--- src/rtl/memory_arbiter_pkg.sv ---
// Shared definitions for the two-client memory arbiter: FSM states and the
// {op,select} command encodings understood by Memory_unit.
package memory_arbiter_pkg;

   typedef enum logic [1:0] {
      ST_IDLE   = 2'd0,
      ST_ACCESS = 2'd1,
      ST_DONE   = 2'd2
   } state_e;

   // Encoded as {op, select}.
   localparam logic [1:0] CMD_IDLE  = 2'b00;
   localparam logic [1:0] CMD_READ  = 2'b01;
   localparam logic [1:0] CMD_WRITE = 2'b11;

   function automatic int max2(input int a, input int b);
      return (a > b) ? a : b;
   endfunction

endpackage

--- src/rtl/memory_arbiter_rr_arbiter_2.sv ---
// Combinational two-way round-robin pick; the last-grant pointer lives in the caller.
module rr_arbiter_2 (
   input  logic req0,
   input  logic req1,
   input  logic last,
   output logic valid,
   output logic pick
);

   always_comb begin
      valid = req0 | req1;
      pick  = req1;
      // On a tie the client that was not granted last time wins.
      if (req0 && req1) begin
         pick = ~last;
      end
   end

endmodule

--- src/rtl/memory_arbiter.sv ---
// Round-robin controller letting two clients share one Memory_unit; every
// transaction is a single word, held on the command lines for a fixed count.
module memory_arbiter
   import memory_arbiter_pkg::*;
#(
   parameter int WIDTH     = 8,
   parameter int ADR_W     = 3,
   parameter int WR_CYCLES = 2,
   parameter int RD_CYCLES = 2
) (
   input  logic             clk,
   input  logic             rst,
   input  logic             req0,
   input  logic             req1,
   input  logic             we0,
   input  logic             we1,
   input  logic [ADR_W-1:0] adr0,
   input  logic [ADR_W-1:0] adr1,
   input  logic [WIDTH-1:0] wdata0,
   input  logic [WIDTH-1:0] wdata1,
   output logic             gnt0,
   output logic             gnt1,
   output logic             done0,
   output logic             done1,
   output logic [WIDTH-1:0] rdata0,
   output logic [WIDTH-1:0] rdata1,
   output logic             busy,
   output logic             mem_op,
   output logic             mem_select,
   output logic [ADR_W-1:0] mem_adr,
   output logic [WIDTH-1:0] mem_in,
   input  logic [WIDTH-1:0] mem_out
);

   localparam int CNT_W = $clog2(max2(WR_CYCLES, RD_CYCLES)) + 1;
   localparam logic [CNT_W-1:0] WR_LOAD = CNT_W'(WR_CYCLES - 1);
   localparam logic [CNT_W-1:0] RD_LOAD = CNT_W'(RD_CYCLES - 1);

   state_e           state_q, state_d;
   logic             last_q, last_d;
   logic             owner_q, owner_d;
   logic             we_q, we_d;
   logic [ADR_W-1:0] adr_q, adr_d;
   logic [WIDTH-1:0] wdata_q, wdata_d;
   logic [CNT_W-1:0] cnt_q, cnt_d;
   logic [1:0]       cmd_q, cmd_d;
   logic             gnt0_q, gnt0_d, gnt1_q, gnt1_d;
   logic             done0_q, done0_d, done1_q, done1_d;
   logic [WIDTH-1:0] rdata0_q, rdata0_d, rdata1_q, rdata1_d;
   logic             any_req, pick, sel_we;

   rr_arbiter_2 u_arb (
      .req0  (req0),
      .req1  (req1),
      .last  (last_q),
      .valid (any_req),
      .pick  (pick)
   );

   assign sel_we = pick ? we1 : we0;

   always_comb begin
      state_d  = state_q;
      last_d   = last_q;
      owner_d  = owner_q;
      we_d     = we_q;
      adr_d    = adr_q;
      wdata_d  = wdata_q;
      cnt_d    = cnt_q;
      cmd_d    = CMD_IDLE;
      gnt0_d   = 1'b0;
      gnt1_d   = 1'b0;
      done0_d  = 1'b0;
      done1_d  = 1'b0;
      rdata0_d = rdata0_q;
      rdata1_d = rdata1_q;
      case (state_q)
         ST_IDLE: begin
            if (any_req) begin
               owner_d = pick;
               last_d  = pick;
               we_d    = sel_we;
               adr_d   = pick ? adr1 : adr0;
               wdata_d = pick ? wdata1 : wdata0;
               cnt_d   = sel_we ? WR_LOAD : RD_LOAD;
               cmd_d   = sel_we ? CMD_WRITE : CMD_READ;
               gnt0_d  = ~pick;
               gnt1_d  = pick;
               state_d = ST_ACCESS;
            end
         end
         ST_ACCESS: begin
            cmd_d = we_q ? CMD_WRITE : CMD_READ;
            if (cnt_q == '0) begin
               // Last hold cycle: capture read data and release the memory.
               cmd_d   = CMD_IDLE;
               done0_d = ~owner_q;
               done1_d = owner_q;
               if (!we_q) begin
                  if (owner_q) rdata1_d = mem_out;
                  else         rdata0_d = mem_out;
               end
               state_d = ST_DONE;
            end else begin
               cnt_d = cnt_q - 1'b1;
            end
         end
         ST_DONE: state_d = ST_IDLE;
         default: state_d = ST_IDLE;
      endcase
   end

   always_ff @(posedge clk) begin
      if (rst) begin
         state_q  <= ST_IDLE;
         last_q   <= 1'b1;
         owner_q  <= 1'b0;
         we_q     <= 1'b0;
         adr_q    <= '0;
         wdata_q  <= '0;
         cnt_q    <= '0;
         cmd_q    <= CMD_IDLE;
         gnt0_q   <= 1'b0;
         gnt1_q   <= 1'b0;
         done0_q  <= 1'b0;
         done1_q  <= 1'b0;
         rdata0_q <= '0;
         rdata1_q <= '0;
      end else begin
         state_q  <= state_d;
         last_q   <= last_d;
         owner_q  <= owner_d;
         we_q     <= we_d;
         adr_q    <= adr_d;
         wdata_q  <= wdata_d;
         cnt_q    <= cnt_d;
         cmd_q    <= cmd_d;
         gnt0_q   <= gnt0_d;
         gnt1_q   <= gnt1_d;
         done0_q  <= done0_d;
         done1_q  <= done1_d;
         rdata0_q <= rdata0_d;
         rdata1_q <= rdata1_d;
      end
   end

   assign {mem_op, mem_select} = cmd_q;
   assign mem_adr = adr_q;
   assign mem_in  = wdata_q;
   assign gnt0    = gnt0_q;
   assign gnt1    = gnt1_q;
   assign done0   = done0_q;
   assign done1   = done1_q;
   assign rdata0  = rdata0_q;
   assign rdata1  = rdata1_q;
   assign busy    = (state_q != ST_IDLE);

endmodule
--- config.mk ---
export PLATFORM = ihp-sg13g2
export DESIGN_NAME = memory_arbiter
export DESIGN_NICKNAME = d
export VERILOG_FILES = /design/src/rtl/memory_arbiter_pkg.sv /design/src/rtl/memory_arbiter_rr_arbiter_2.sv /design/src/rtl/memory_arbiter.sv
export SDC_FILE = /design/constraint.sdc
export NUM_CORES = 1
export LEC_CHECK = 0
export BUFFER_PORTS_ARGS = -buffer_cell sg13g2_buf_2
export CAP_MARGIN = 40
export CORE_UTILIZATION = 46
export CTS_CLUSTER_DIAMETER = 50
export CTS_CLUSTER_SIZE = 7
export DETAILED_ROUTE_END_ITERATION = 12
export PLACE_DENSITY = 0.83
export SETUP_SLACK_MARGIN = 0.05
export SYNTH_ARGS = -nofsm -noshare
export SYNTH_HDL_FRONTEND = slang
export SYNTH_SLANG_ARGS = --single-unit
--- constraint.sdc ---
create_clock -name clk -period 0.9 [get_ports clk]
set_input_delay 0.045 -clock clk [delete_from_list [all_inputs] [get_ports clk]]
set_output_delay 0.045 -clock clk [all_outputs]
set_load 0.05 [all_outputs]
Yosys cells after proc, flatten, opt, wreduce, memory -nomap -nowiden --
Index checks and enable logic that the tools add are counted. W data, S select, Z words.
Cells by class: eq/ne operators 4, reductions and logical operators 12, add/subtract/negate cells 1, bitwise logic cells 9, mux-type cells 14
Operators with widths (number):
- $mux W2 | 7
- $pmux W2 S2 | 3
- $mux W8 | 1
- $not A1 Y1 | 8
- $reduce_and A4 Y1 | 2
- $ne A2 B2 Y1 const B | 3
- $reduce_or A3 Y1 | 2
- $logic_not A2 Y1 | 2
- $reduce_and A2 Y1 | 2
- $reduce_bool A2 Y1 | 2
- $mux W3 | 1
- $reduce_and A3 Y1 | 1
- $eq A2 B1 Y1 const B | 1
- $mux W1 | 2
- $sub A2 B1 Y2 const B | 1
- $logic_and A1 B1 Y1 | 1
- $or A1 B1 Y1 | 1
Storage, ports and cells: output and inout bits 34, logic and storage cells 54, input bits 36, register bits after elaboration 40

Depth between registers and ports, before layout --
Gate-level depths: netlist (run 1).
depth after elaboration 6, depth in mapped cells 6, depth with buffers taken out 4

Cells and area by module --
Synthesis (run 1) repeated with hierarchy kept, for this count alone.
Second synthesis, totals: cells, all modules 178, area, all modules 3447.4 µm²
Modules (own cells, without submodules):
- memory_arbiter | cells an instance 175, area an instance 3423.8 µm², instances 1
- rr_arbiter_2 | cells an instance 3, area an instance 23.6 µm², instances 1

Worst setup path after synthesis (run 1) --
Ideal clock, no wire load.
path type reg-to-reg, from register state_q[1], to register rdata0_q[5] (netlist: rdata0[5]), data arrival time 0.730 ns, buffers on the path 1, cell stages (with the launch flop) 6, setup time 0.126 ns, slack 0.044 ns, cells stage by stage dfrbpq_1 nand2b_2 or4_1 buf_1 nand2_1 a21oi_1
Between the ends: word-level cells in the longest chain between the ends 2
RTL lines:
- start: declaration | line memory_arbiter.sv:39 | state_e state_q, state_d;
- start signal: assignment | line memory_arbiter.sv:130 | state_q <= state_d;
- $eq A2 B1 Y1 | line memory_arbiter.sv:77 | case (state_q)
- $reduce_and A4 Y1 (no line)
- end signal: assignment | line memory_arbiter.sv:142 | rdata0_q <= rdata0_d;
- end: declaration | line memory_arbiter.sv:49 | logic [WIDTH-1:0] rdata0_q, rdata0_d, rdata1_q, rdata1_d;
No other way between the ends. A chain may end at the register's enable or synchronous reset.

Worst setup path after layout (run 1) --
from register state_q[0], to register rdata1_q[7] (netlist: rdata1[7])
Between the ends: word-level cells in the longest chain between the ends 2
RTL lines:
- $eq A2 B1 Y1 | line memory_arbiter.sv:77
- $reduce_and A4 Y1 (no line)
- end signal: assignment | line memory_arbiter.sv:143 | rdata1_q <= rdata1_d;
- end: declaration | line memory_arbiter.sv:49
No other way between the ends.

==> reports/metrics.cfg, run 1 <==
[grt]
grt_start_max_net_pins=9
global_route_wire_length_before_repair_um=11700
grt_overflow_total=0
vias_in_the_first_global_route=1865
antenna_violations_before_repair=0
groute.usage.overall_pct=7.55

[floorplanning]
floorplan.die_area_um2=14500
core_region_area_um2=7070
initial_core_util_pct=47.5
floorplan.tapcells=0
ios=70
die_span_in_y_um=120
fp-row-count=22
die-width_um=120

[power_and_ir_drop]
power_frac_seq_pct=61.6
cellPowerDensity_nw_per_um2=852
static_leakage_power_nw=165
p_switching_mw=0.928
power.ir.vdd_worst_mv=6.89
relative_contribution_of_the_clock_network_to_total_power_pct=20.2
power.share.switching_pct=21.8
cell_internal_pwr_mw=3.33
comb_power_share_pct=18.2

[critical_path]
critPathRequiredTime_ns=1.01
setup.worst_path.class=reg2reg
critical_path.endpoint_type=flop
worst-path-max-fanout=8
crit_path_arrival_time_ns=0.99
cp_launch_type=flop
worstRegToRegCells=5

[layout]
post_route_cells_drive_above_1_share_pct=39.0
most_common_library_cell_in_the_layout_ignoring_fill_and_taps=buf_2
design_area_um2=5000
count_of_non_filler_cells_in_the_finished_layout=349
area_growth_pct=48.9
antennaDiodeCount=0
layout_common_cells=buf_2, tiehi, dfrbpq_1
final_nets=380

[route]
routed_wire_length_per_instance_um=21.9
final_wl_um=7630
route.vias.total=1769
drtIter0Drc=92
drt_pass1_iterations=4
wl_metal4_um=98
routed_via_density=5.07
topRoutingLayerUsed=Metal4
final_antenna_net_count=0
routed-wl-metal3_um=3460
detail_route.wirelength.metal2_um=4070
route.detailed.drc=0

[logic_synthesis]
yosys_warnings=1
post_synth_inst_count=194
post_synth_num_cell_types=26
synth_area_per_cell_um2=17.3
synthesis_stage_register_bit_count=40
synth-seq-area-share_pct=58.4
yosys.area.top_type=dfrbpq_1
post_synth_instance_area_um2=3350
synth.area.top_cells=dfrbpq_1, a21oi_1, nand2_1
synth.top_cell.area_share_pct=58.4

[placement]
io_buffers=69
placed_cells=312
post_detailed_placement_cell_area_um2=4360
place.gp.congestion=0.575
hpwl_um=5640

[sta]
report.final.slew_viol_count=0
max_freq_mhz=1140
tightest_slew_ns=0.210
clock-skew-final_ns=0.00732
report.final.hold_viol_count=0
final.period_utilization_pct=97.3
setup_viol_count_final=0
finalSetupTns_ns=0
tightest_slew_margin_relative_to_the_limit_pct=91.6
hold_ws_ns=0.0107
unrepaired_setup_endpoints_after_global_routing=true
fanout_violations=0
shortest_period_the_worst_path_allows_ns=0.876

[job]
drv_cap=0

[hold_path]
hold_class=in2reg
hold_path_depth=3

[clock_network]
insertion_delay_ns=0.23
tritoncts=done
cts-buffers-inserted=9
clk_transition_reported_paths_ns=0.04
clock-sinks=40
cts.htree.levels=3
cts_max_path_buffers=2
clock-root-buffer=buf_4

[outcome]
run_status=finished, final reports clean

[critical path, cell delays in order, from the launching register on]
cell and delay [ns]:
dfrbpq_2 0.20, nor2b_2 0.15, and4_2 0.19, buf_8 0.10, nand2_2 0.06, a21oi_2 0.06
[flip-flops by register name, indices dropped and copies added, names as in the netlist]
signal   cells
done1        1
mem_adr      3
owner_q      1
state_q      2
gnt0         1
last_q       1
rdata0       8
mem_in       8
gnt1         1
rdata1       8
we_q         1
cnt_q        2
done0        1
cmd_q        2
[worst paths after layout]
kind	startpoint	endpoint	slack [ns]
min	mem_out[2]	rdata0[2]$_SDFFE_PP0P_	0.01
min reg2reg	rdata0[0]$_SDFFE_PP0P_	rdata0[0]$_SDFFE_PP0P_	0.30
max	state_q[0]$_SDFFE_PP0P_	rdata1[7]$_SDFFE_PP0P_	0.02
max reg2reg	state_q[0]$_SDFFE_PP0P_	rdata1[7]$_SDFFE_PP0P_	0.02
[layout make-up]
type,count,area [um2]
repair buffers,114,1160
flip-flops and latches,40,1970
multi-input cells,134,1370
fillers,338,2070
tie cells,40,290
clock buffers,16,181
inverters,5,27.2
[synth_stat cells]
cell	instances
and2_1	2
tiehi	1
and3_1	2
nor2_2	1
nor3_1	4
buf_1	7
buf_2	5
nand2b_2	1
nor2b_2	1
or4_1	1
or2_1	1
nor2b_1	2
nand2b_1	1
nand3b_1	11
and4_1	1
nor2_1	6
nand4_1	2
a21oi_1	34
nor4_2	1
buf_8	1
nand2_1	36
a22oi_1	1
dfrbpq_1	40
o21ai_1	26
buf_4	1
inv_1	5
[cells by family (layout without fill, tap and decap cells)]
logic type             Yosys count  in the layout  share of synthesized area, %
flip-flops                      40             40                          58.4
other                            1             40                         0.216
AO/OA/AOI/OAI                   61             61                          16.5
buffers and inverters           19            135                          4.81
AND/OR/NAND/NOR                 73             73                          20.0
[through the flow]
step           total power, mW  utilization [%]  setup WS, ns
5_1_grt                   4.42             70.7       -0.0324
3_3_place_gp              3.29             61.8       -0.0434
6_report                  4.26             70.7        0.0241
4_1_cts                   4.23             68.6        0.0239
2_1_floorplan             3.07                -        0.0500
3_5_place_dp              3.31             61.8       -0.0768
[timing repair]
action,in CTS,in global routing
endpoints found under the setup margin,30,38
endpoints found under the hold margin,15,0
hold buffers,9,0
cloned,0,0
setup buffers,8,5
pin swaps,8,14
gates resized for setup,21,27
[power groups by stage]
stage	combinational, mW	clock [mW]	sequential (mW)
after detailed placement	0.665	0	2.65
after global placement	0.653	0	2.64
after global routing	0.835	0.955	2.63
after CTS	0.727	0.882	2.62
final	0.774	0.859	2.62
after floorplan	0.262	0	2.81
[layer usage]
layer,global-route usage (%),up-vias
Metal1,-,963
Metal5,0,-
Metal3,11.7,24
Metal2,19.5,782
Metal4,0,0
No activity file was read; power rests on OpenSTA's default activity.
==> inputs of run 2 (changes only) <==
Settings changed: CELL_PAD_IN_SITES_DETAIL_PLACEMENT set to 1, CELL_PAD_IN_SITES_GLOBAL_PLACEMENT set to 2, CORE_UTILIZATION 46 to 29, HOLD_SLACK_MARGIN set to 0.1, PLACE_DENSITY 0.83 to 0.82.
==> reports/metrics.cfg, run 2 (synthesized netlist as in run 1, its figures left out) <==
[route]
final_wl_um=8720  ; +14%
final_antenna_net_count=0  ; unchanged
drt_pass1_iterations=4  ; unchanged
wl_metal4_um=65  ; -34%
routed-wl-metal3_um=3960  ; +14%
route.vias.total=1789  ; +1.1%
drtIter0Drc=70  ; -24%
route.detailed.drc=0  ; unchanged
detail_route.wirelength.metal2_um=4690  ; +15%
topRoutingLayerUsed=Metal4
routed_wire_length_per_instance_um=23.8  ; +8.9%
routed_via_density=4.89  ; -3.6%

[clock_network]
cts-buffers-inserted=9  ; unchanged
clk_transition_reported_paths_ns=0.04  ; about the same
clock-root-buffer=buf_4
cts.htree.levels=3  ; unchanged
clock-sinks=40  ; unchanged
tritoncts=done
cts_max_path_buffers=2  ; unchanged
insertion_delay_ns=0.23  ; about the same

[power_and_ir_drop]
power.ir.vdd_worst_mv=4.77  ; -31%
cellPowerDensity_nw_per_um2=813  ; -4.6%
cell_internal_pwr_mw=3.38  ; +1.6%
final_total_pwr_mw=4.35  ; +2.2%
power.share.switching_pct=22.3  ; +0.52 points
static_leakage_power_nw=378  ; +130%
p_switching_mw=0.971  ; +4.7%
relative_contribution_of_the_clock_network_to_total_power_pct=20.2  ; about the same
comb_power_share_pct=19.5  ; +1.3 points
power_frac_seq_pct=60.3  ; -1.3 points

[hold_path]
hold_path.startpoint=adr1[1]
hold_class=in2reg
hold_path_depth=4  ; +1
hold_end=mem_adr[1]$_SDFFE_PP0P_

[layout]
final.fill_count=792  ; +130%
layout_common_cells=buf_2, tiehi, dfrbpq_1
area_growth_pct=59.6
post_route_cells_drive_above_1_share_pct=39.9  ; +0.92 points
antennaDiodeCount=0  ; unchanged
most_common_library_cell_in_the_layout_ignoring_fill_and_taps=buf_2
final_nets=397  ; +4.5%
finalCoreUtilization_pct=47.3  ; -23 points

[floorplanning]
floorplan.die_area_um2=20300  ; +40%
fp-row-count=28  ; +27%
die-width_um=143  ; +18%
initial_core_util_pct=29.6  ; -18 points
ios=70  ; unchanged
floorplan.tapcells=0  ; unchanged
die_span_in_y_um=143  ; +18%
core_region_area_um2=11300  ; +60%

[sta]
unrepaired_setup_endpoints_after_global_routing=true
report.final.slew_viol_count=0  ; unchanged
tightest_slew_ns=0.228  ; +0.0178 ns
final.period_utilization_pct=97.9  ; +0.58 points
clock-skew-final_ns=0.00295  ; -0.00437 ns
timing.final.ws_setup_ns=0.0189  ; -0.00519 ns
hold_ws_ns=0.112  ; +0.101 ns
fanout_violations=0  ; unchanged
shortest_period_the_worst_path_allows_ns=0.881  ; +0.00519 ns
report.final.hold_viol_count=0  ; unchanged
tightest_slew_margin_relative_to_the_limit_pct=90.9  ; -0.71 points
finalSetupTns_ns=0  ; unchanged
setup_viol_count_final=0  ; unchanged
max_freq_mhz=1130  ; -0.59%

[placement]
dpl_worst_slack_ns=-0.0502  ; +0.0266 ns
io_buffers=69  ; unchanged
hpwl_um=6260  ; +11%
place.gp.congestion=0.531  ; -7.7%

[critical_path]
worstRegToRegCells=5  ; unchanged
critical_path.endpoint_type=flop
r2r_slack_ns=0.02  ; about the same
critical_path.reg2reg.startpoint=state_q[0]$_SDFFE_PP0P_
worst-path-max-fanout=8  ; unchanged
worstReg2RegEnd=rdata1[4]$_SDFFE_PP0P_
setup.worst_path.class=reg2reg
critPathRequiredTime_ns=1.00  ; about the same
cp_launch_type=flop
crit_path_arrival_time_ns=0.98  ; about the same

[grt]
grt_start_max_net_pins=9  ; unchanged
vias_in_the_first_global_route=2006  ; +7.6%
antenna_violations_before_repair=0  ; unchanged
groute.usage.overall_pct=5.85  ; -1.7 points
grt_overflow_total=0  ; unchanged
global_route_wire_length_before_repair_um=13100  ; +12%

[job]
drv_cap=0  ; unchanged

[outcome]
run_status=finished, final reports clean

-- run 2: cell count changes in the layout (fill, tap and decap cells not counted), sizes merged --
cell,before,now
dlygate4sd3,9,29
buf,121,118
-- run 2: worst max-delay path: stages (launching register included) --
cell and delay [ns]:
dfrbpq_2 0.21, nor2b_2 0.13, and4_2 0.20, buf_8 0.10, nand2_2 0.06, a21oi_2 0.06
-- run 2: how the worst max path moves through the flow --
| stage | slack [ns] | depth (start not counted) | start | endpoint |
|---|---|---|---|---|
| floorplan | 0.05 | 4 | state_q[1]$_SDFFE_PP0P_ | rdata0[0]$_SDFFE_PP0P_ |
| global placement | -0.01 | 5 | state_q[1]$_SDFFE_PP0P_ | cmd_q[1]$_SDFF_PP0_ |
| detailed placement | -0.05 | 4 | state_q[0]$_SDFFE_PP0P_ | rdata1[3]$_SDFFE_PP0P_ |
| CTS | 0.0005 | 4 | state_q[0]$_SDFFE_PP0P_ | rdata1[6]$_SDFFE_PP0P_ |
| global route | -0.03 | 6 | state_q[0]$_SDFFE_PP0P_ | rdata0[7]$_SDFFE_PP0P_ |
| finish | 0.02 | 5 | state_q[0]$_SDFFE_PP0P_ | rdata1[4]$_SDFFE_PP0P_ |
-- run 2: timing repair --
action | in CTS | in global routing
resized for setup | 32 | 30
hold endpoints to repair | 31 | 2
hold buffers | 27 | 2
setup buffers | 5 | 5
pin swaps | 18 | 18
endpoints found under the setup margin | 33 | 32
-- run 2: final cells by class --
type | count | area, um2 | share of cell area [%]
Timing Repair Buffer | 131 | 1470 | 27.4
Clock buffer | 16 | 181 | 3.39
Inverter | 5 | 27.2 | 0.508
Tie cell | 40 | 290 | 5.42
Multi-Input combinational cell | 134 | 1420 | 26.5
Sequential cell | 40 | 1970 | 36.7
-- run 2: power groups by stage --
stage	registers, mW	clock network, mW	logic (mW)
2_1_floorplan	2.81	0	0.262
3_3_place_gp	2.65	0	0.660
3_5_place_dp	2.65	0	0.670
4_1_cts	2.62	0.914	0.793
5_1_grt	2.63	0.994	0.915
6_report	2.62	0.880	0.848
-- run 2: metal layers --
metal / vias to the layer above / global-route usage [%]
Metal1: 992 / -
Metal2: 784 / 14.5
Metal3: 13 / 9.46
Metal4: 0 / 0
Metal5: - / 0
-- run 2: stage by stage --
step                instances  area [um2]
global placement          311        4340
CTS                       359        5120
detailed placement        311        4340
finish                    366        5350
floorplan                 233        3640
global route              366        5350
==> inputs of run 3 (changes only) <==
Settings changed: ABC_AREA set to 1, PLACE_DENSITY 0.82 to 0.83.
==> reports/metrics.cfg, run 3 <==
[clock_network]
clock-root-buffer=buf_4
insertion_delay_ns=0.23  ; about the same
clk_transition_reported_paths_ns=0.05  ; about the same
clock-sinks=40  ; unchanged
cts-buffers-inserted=9  ; unchanged
cts_max_path_buffers=2  ; unchanged
tritoncts=done
cts.htree.levels=3  ; unchanged

[floorplanning]
ios=70  ; unchanged
floorplan.die_area_um2=21400  ; +5.3%
core_region_area_um2=12200  ; +7.3%
fp-row-count=29  ; +3.6%
die_span_in_y_um=146  ; +2.6%
initial_core_util_pct=29.5  ; -0.071 points
die-width_um=146  ; +2.6%
floorplan.tapcells=0  ; unchanged

[logic_synthesis]
synth_area_per_cell_um2=15.3  ; -12%
post_synth_instance_area_um2=3590  ; +7.0%
postSynth.topFlopCell=dfrbpq_1
synth-seq-area-share_pct=54.6  ; -3.8 points
post_synth_inst_count=235  ; +21%
yosys_warnings=1  ; unchanged
synth.area.top_cells=dfrbpq_1, nand2_1, a21oi_1
post_synth_num_cell_types=21  ; -19%
synth.top_cell.area_share_pct=54.6  ; -3.8 points
synthTopCellsByCount=nand2_1, dfrbpq_1, inv_1
yosys.area.top_type=dfrbpq_1
synth.most_common_cell=nand2_1
synthesis_stage_register_bit_count=40  ; unchanged

[critical_path]
max_stage_delay_ns=0.20  ; about the same
worstReg2RegEnd=mem_in[6]$_SDFFE_PP0P_
critical_path.reg2reg.startpoint=state_q[0]$_SDFFE_PP0P_
critical_path.endpoint_type=flop
setup.worst_path.class=reg2reg
worst-path-max-fanout=5  ; -3
critical_path.startpoint=state_q[0]$_SDFFE_PP0P_
r2r_slack_ns=-0.004  ; -0.02 ns
cp_launch_type=flop
crit_path_arrival_time_ns=1.02  ; +0.04 ns
timing.critical_path.slowest_stage_cell=dfrbpq_2
critPathRequiredTime_ns=1.02  ; +0.02 ns
worstRegToRegCells=7  ; +2
crit_path_cell_trace=nor2_2 -> inv_4 -> nor2_2 -> inv_4 -> buf_8 -> a21oi_2 -> a21oi_1
endpoint=mem_in[6]$_SDFFE_PP0P_

[outcome]
failing_checks=negative setup slack
run_status=finished with violations

[sta]
fanout_violations=0  ; unchanged
shortest_period_the_worst_path_allows_ns=0.904  ; +0.0227 ns
final.period_utilization_pct=100  ; +2.5 points
timing.final.ws_setup_ns=-0.00382  ; -0.0227 ns
tightest_slew_ns=0.180  ; -0.0477 ns
setup_viol_count_final=6  ; +6
max_freq_mhz=1110  ; -2.5%
clock-skew-final_ns=0.00403  ; +0.00108 ns
tightest_slew_margin_relative_to_the_limit_pct=92.8  ; +1.9 points
report.final.hold_viol_count=0  ; unchanged
unrepaired_setup_endpoints_after_global_routing=true
report.final.slew_viol_count=0  ; unchanged

[route]
final_antenna_net_count=0  ; unchanged
routed_via_density=4.81  ; -1.6%
drt_pass1_iterations=4  ; unchanged
route.vias.total=1957  ; +9.4%
routed_wire_length_per_instance_um=22.6  ; -5.0%
route.detailed.drc=0  ; unchanged
final_wl_um=9210  ; +5.7%
drtIter0Drc=73  ; +4.3%

[placement]
hpwl_um=6640  ; +5.9%
io_buffers=69  ; unchanged
post_detailed_placement_cell_area_um2=4620  ; +6.4%
dpl_worst_slack_ns=-0.0368  ; +0.0134 ns
place.gp.congestion=0.557  ; +4.9%

[grt]
grt_start_max_net_pins=9  ; unchanged
grt_overflow_total=0  ; unchanged
global_route_wire_length_before_repair_um=14400  ; +10%
vias_in_the_first_global_route=2129  ; +6.1%
groute.usage.overall_pct=6.11  ; +0.26 points
antenna_violations_before_repair=0  ; unchanged

[layout]
final.fill_count=870  ; +9.8%
layout_common_cells=buf_2, nand2_1, tiehi
area_growth_pct=55.5
final_nets=438  ; +10%
antennaDiodeCount=0  ; unchanged
most_common_library_cell_in_the_layout_ignoring_fill_and_taps=buf_2
design_area_um2=5580  ; +4.3%
post_route_cells_drive_above_1_share_pct=36.1  ; -3.8 points

[power_and_ir_drop]
cellPowerDensity_nw_per_um2=823  ; +1.3%
power.ir.vdd_worst_mv=11.1  ; +130%
static_leakage_power_nw=411  ; +8.8%

[hold_path]
hold_class=in2reg

[job]
drv_cap=0  ; unchanged

-- run 3: metal layers --
layer / vias up / GRT usage, % / routed length (um)
Metal4: 0 / 0 / 53
Metal2: 865 / 15.9 / 5060
Metal5: - / 0 / 0
Metal3: 16 / 9.36 / 4100
Metal1: 1076 / - / -
-- run 3: worst min-delay path by stage --
stage / from / end / slack (ns) / cells after the start
2_1_floorplan: adr1[0] / mem_adr[0]$_SDFFE_PP0P_ / 0.15 / 2
3_3_place_gp: adr1[0] / mem_adr[0]$_SDFFE_PP0P_ / 0.22 / 3
3_5_place_dp: adr1[1] / mem_adr[1]$_SDFFE_PP0P_ / 0.22 / 3
4_1_cts: rst / rdata1[6]$_SDFFE_PP0P_ / 0.10 / 5
5_1_grt: mem_out[3] / rdata0[3]$_SDFFE_PP0P_ / 0.11 / 4
6_report: rst / rdata1[6]$_SDFFE_PP0P_ / 0.11 / 5
-- run 3: cell type report --
cell class	instances	area (um2)	share of cell area (%)
clock buffer	16	181	3.25
inverter	35	212	3.80
multi-input combinational	146	1410	25.3
sequential	40	1970	35.2
tie	40	290	5.20
timing repair buffer	130	1520	27.3
-- run 3: worst max-delay path: cells and delay by family (launching register included) --
family	cells	cell delay [ns]
DFF	1	0.20
AOI/OAI and AO/OA	2	0.12
and+or+nand+nor	2	0.24
buffers and inverters	3	0.22
-- run 3: metrics by stage --
step / hold slack [ns] / TNS [ns] / util, % / power [mW] / cells
finish: 0.105 / -0.0126 / 45.9 / 4.60 / 407
global route: 0.108 / -1.20 / 45.9 / 4.80 / 407
CTS: 0.100 / 0 / 44.5 / 4.55 / 403
detailed placement: 0.224 / -0.158 / 38.0 / 3.50 / 354
global placement: 0.221 / 0 / 38.0 / 3.48 / 354
floorplan: 0.150 / 0 / - / 3.24 / 274
-- run 3: kinds of logic after synthesis --
logic type / Yosys count / share of synthesized area [%]
AOI/OAI and AO/OA: 39 / 9.85
buffers and inverters: 48 / 10.3
DFF: 40 / 54.6
other: 1 / 0.202
and+or+nand+nor: 107 / 25.1
-- run 3: where the power goes --
group	switching, mW	internal, mW
combinational	0.610	0.437
sequential	0.0578	2.60
clock	0.435	0.454
-- run 3: what timing repair did --
| item | 4_1_cts | 5_1_grt |
|---|---|---|
| gates cloned | 0 | 0 |
| setup buffers | 6 | 5 |
| pin swaps | 13 | 10 |
| endpoints found under the setup margin | 29 | 39 |
| hold buffers | 27 | 1 |
| resized for setup | 25 | 25 |
| endpoints found under the hold margin | 22 | 1 |
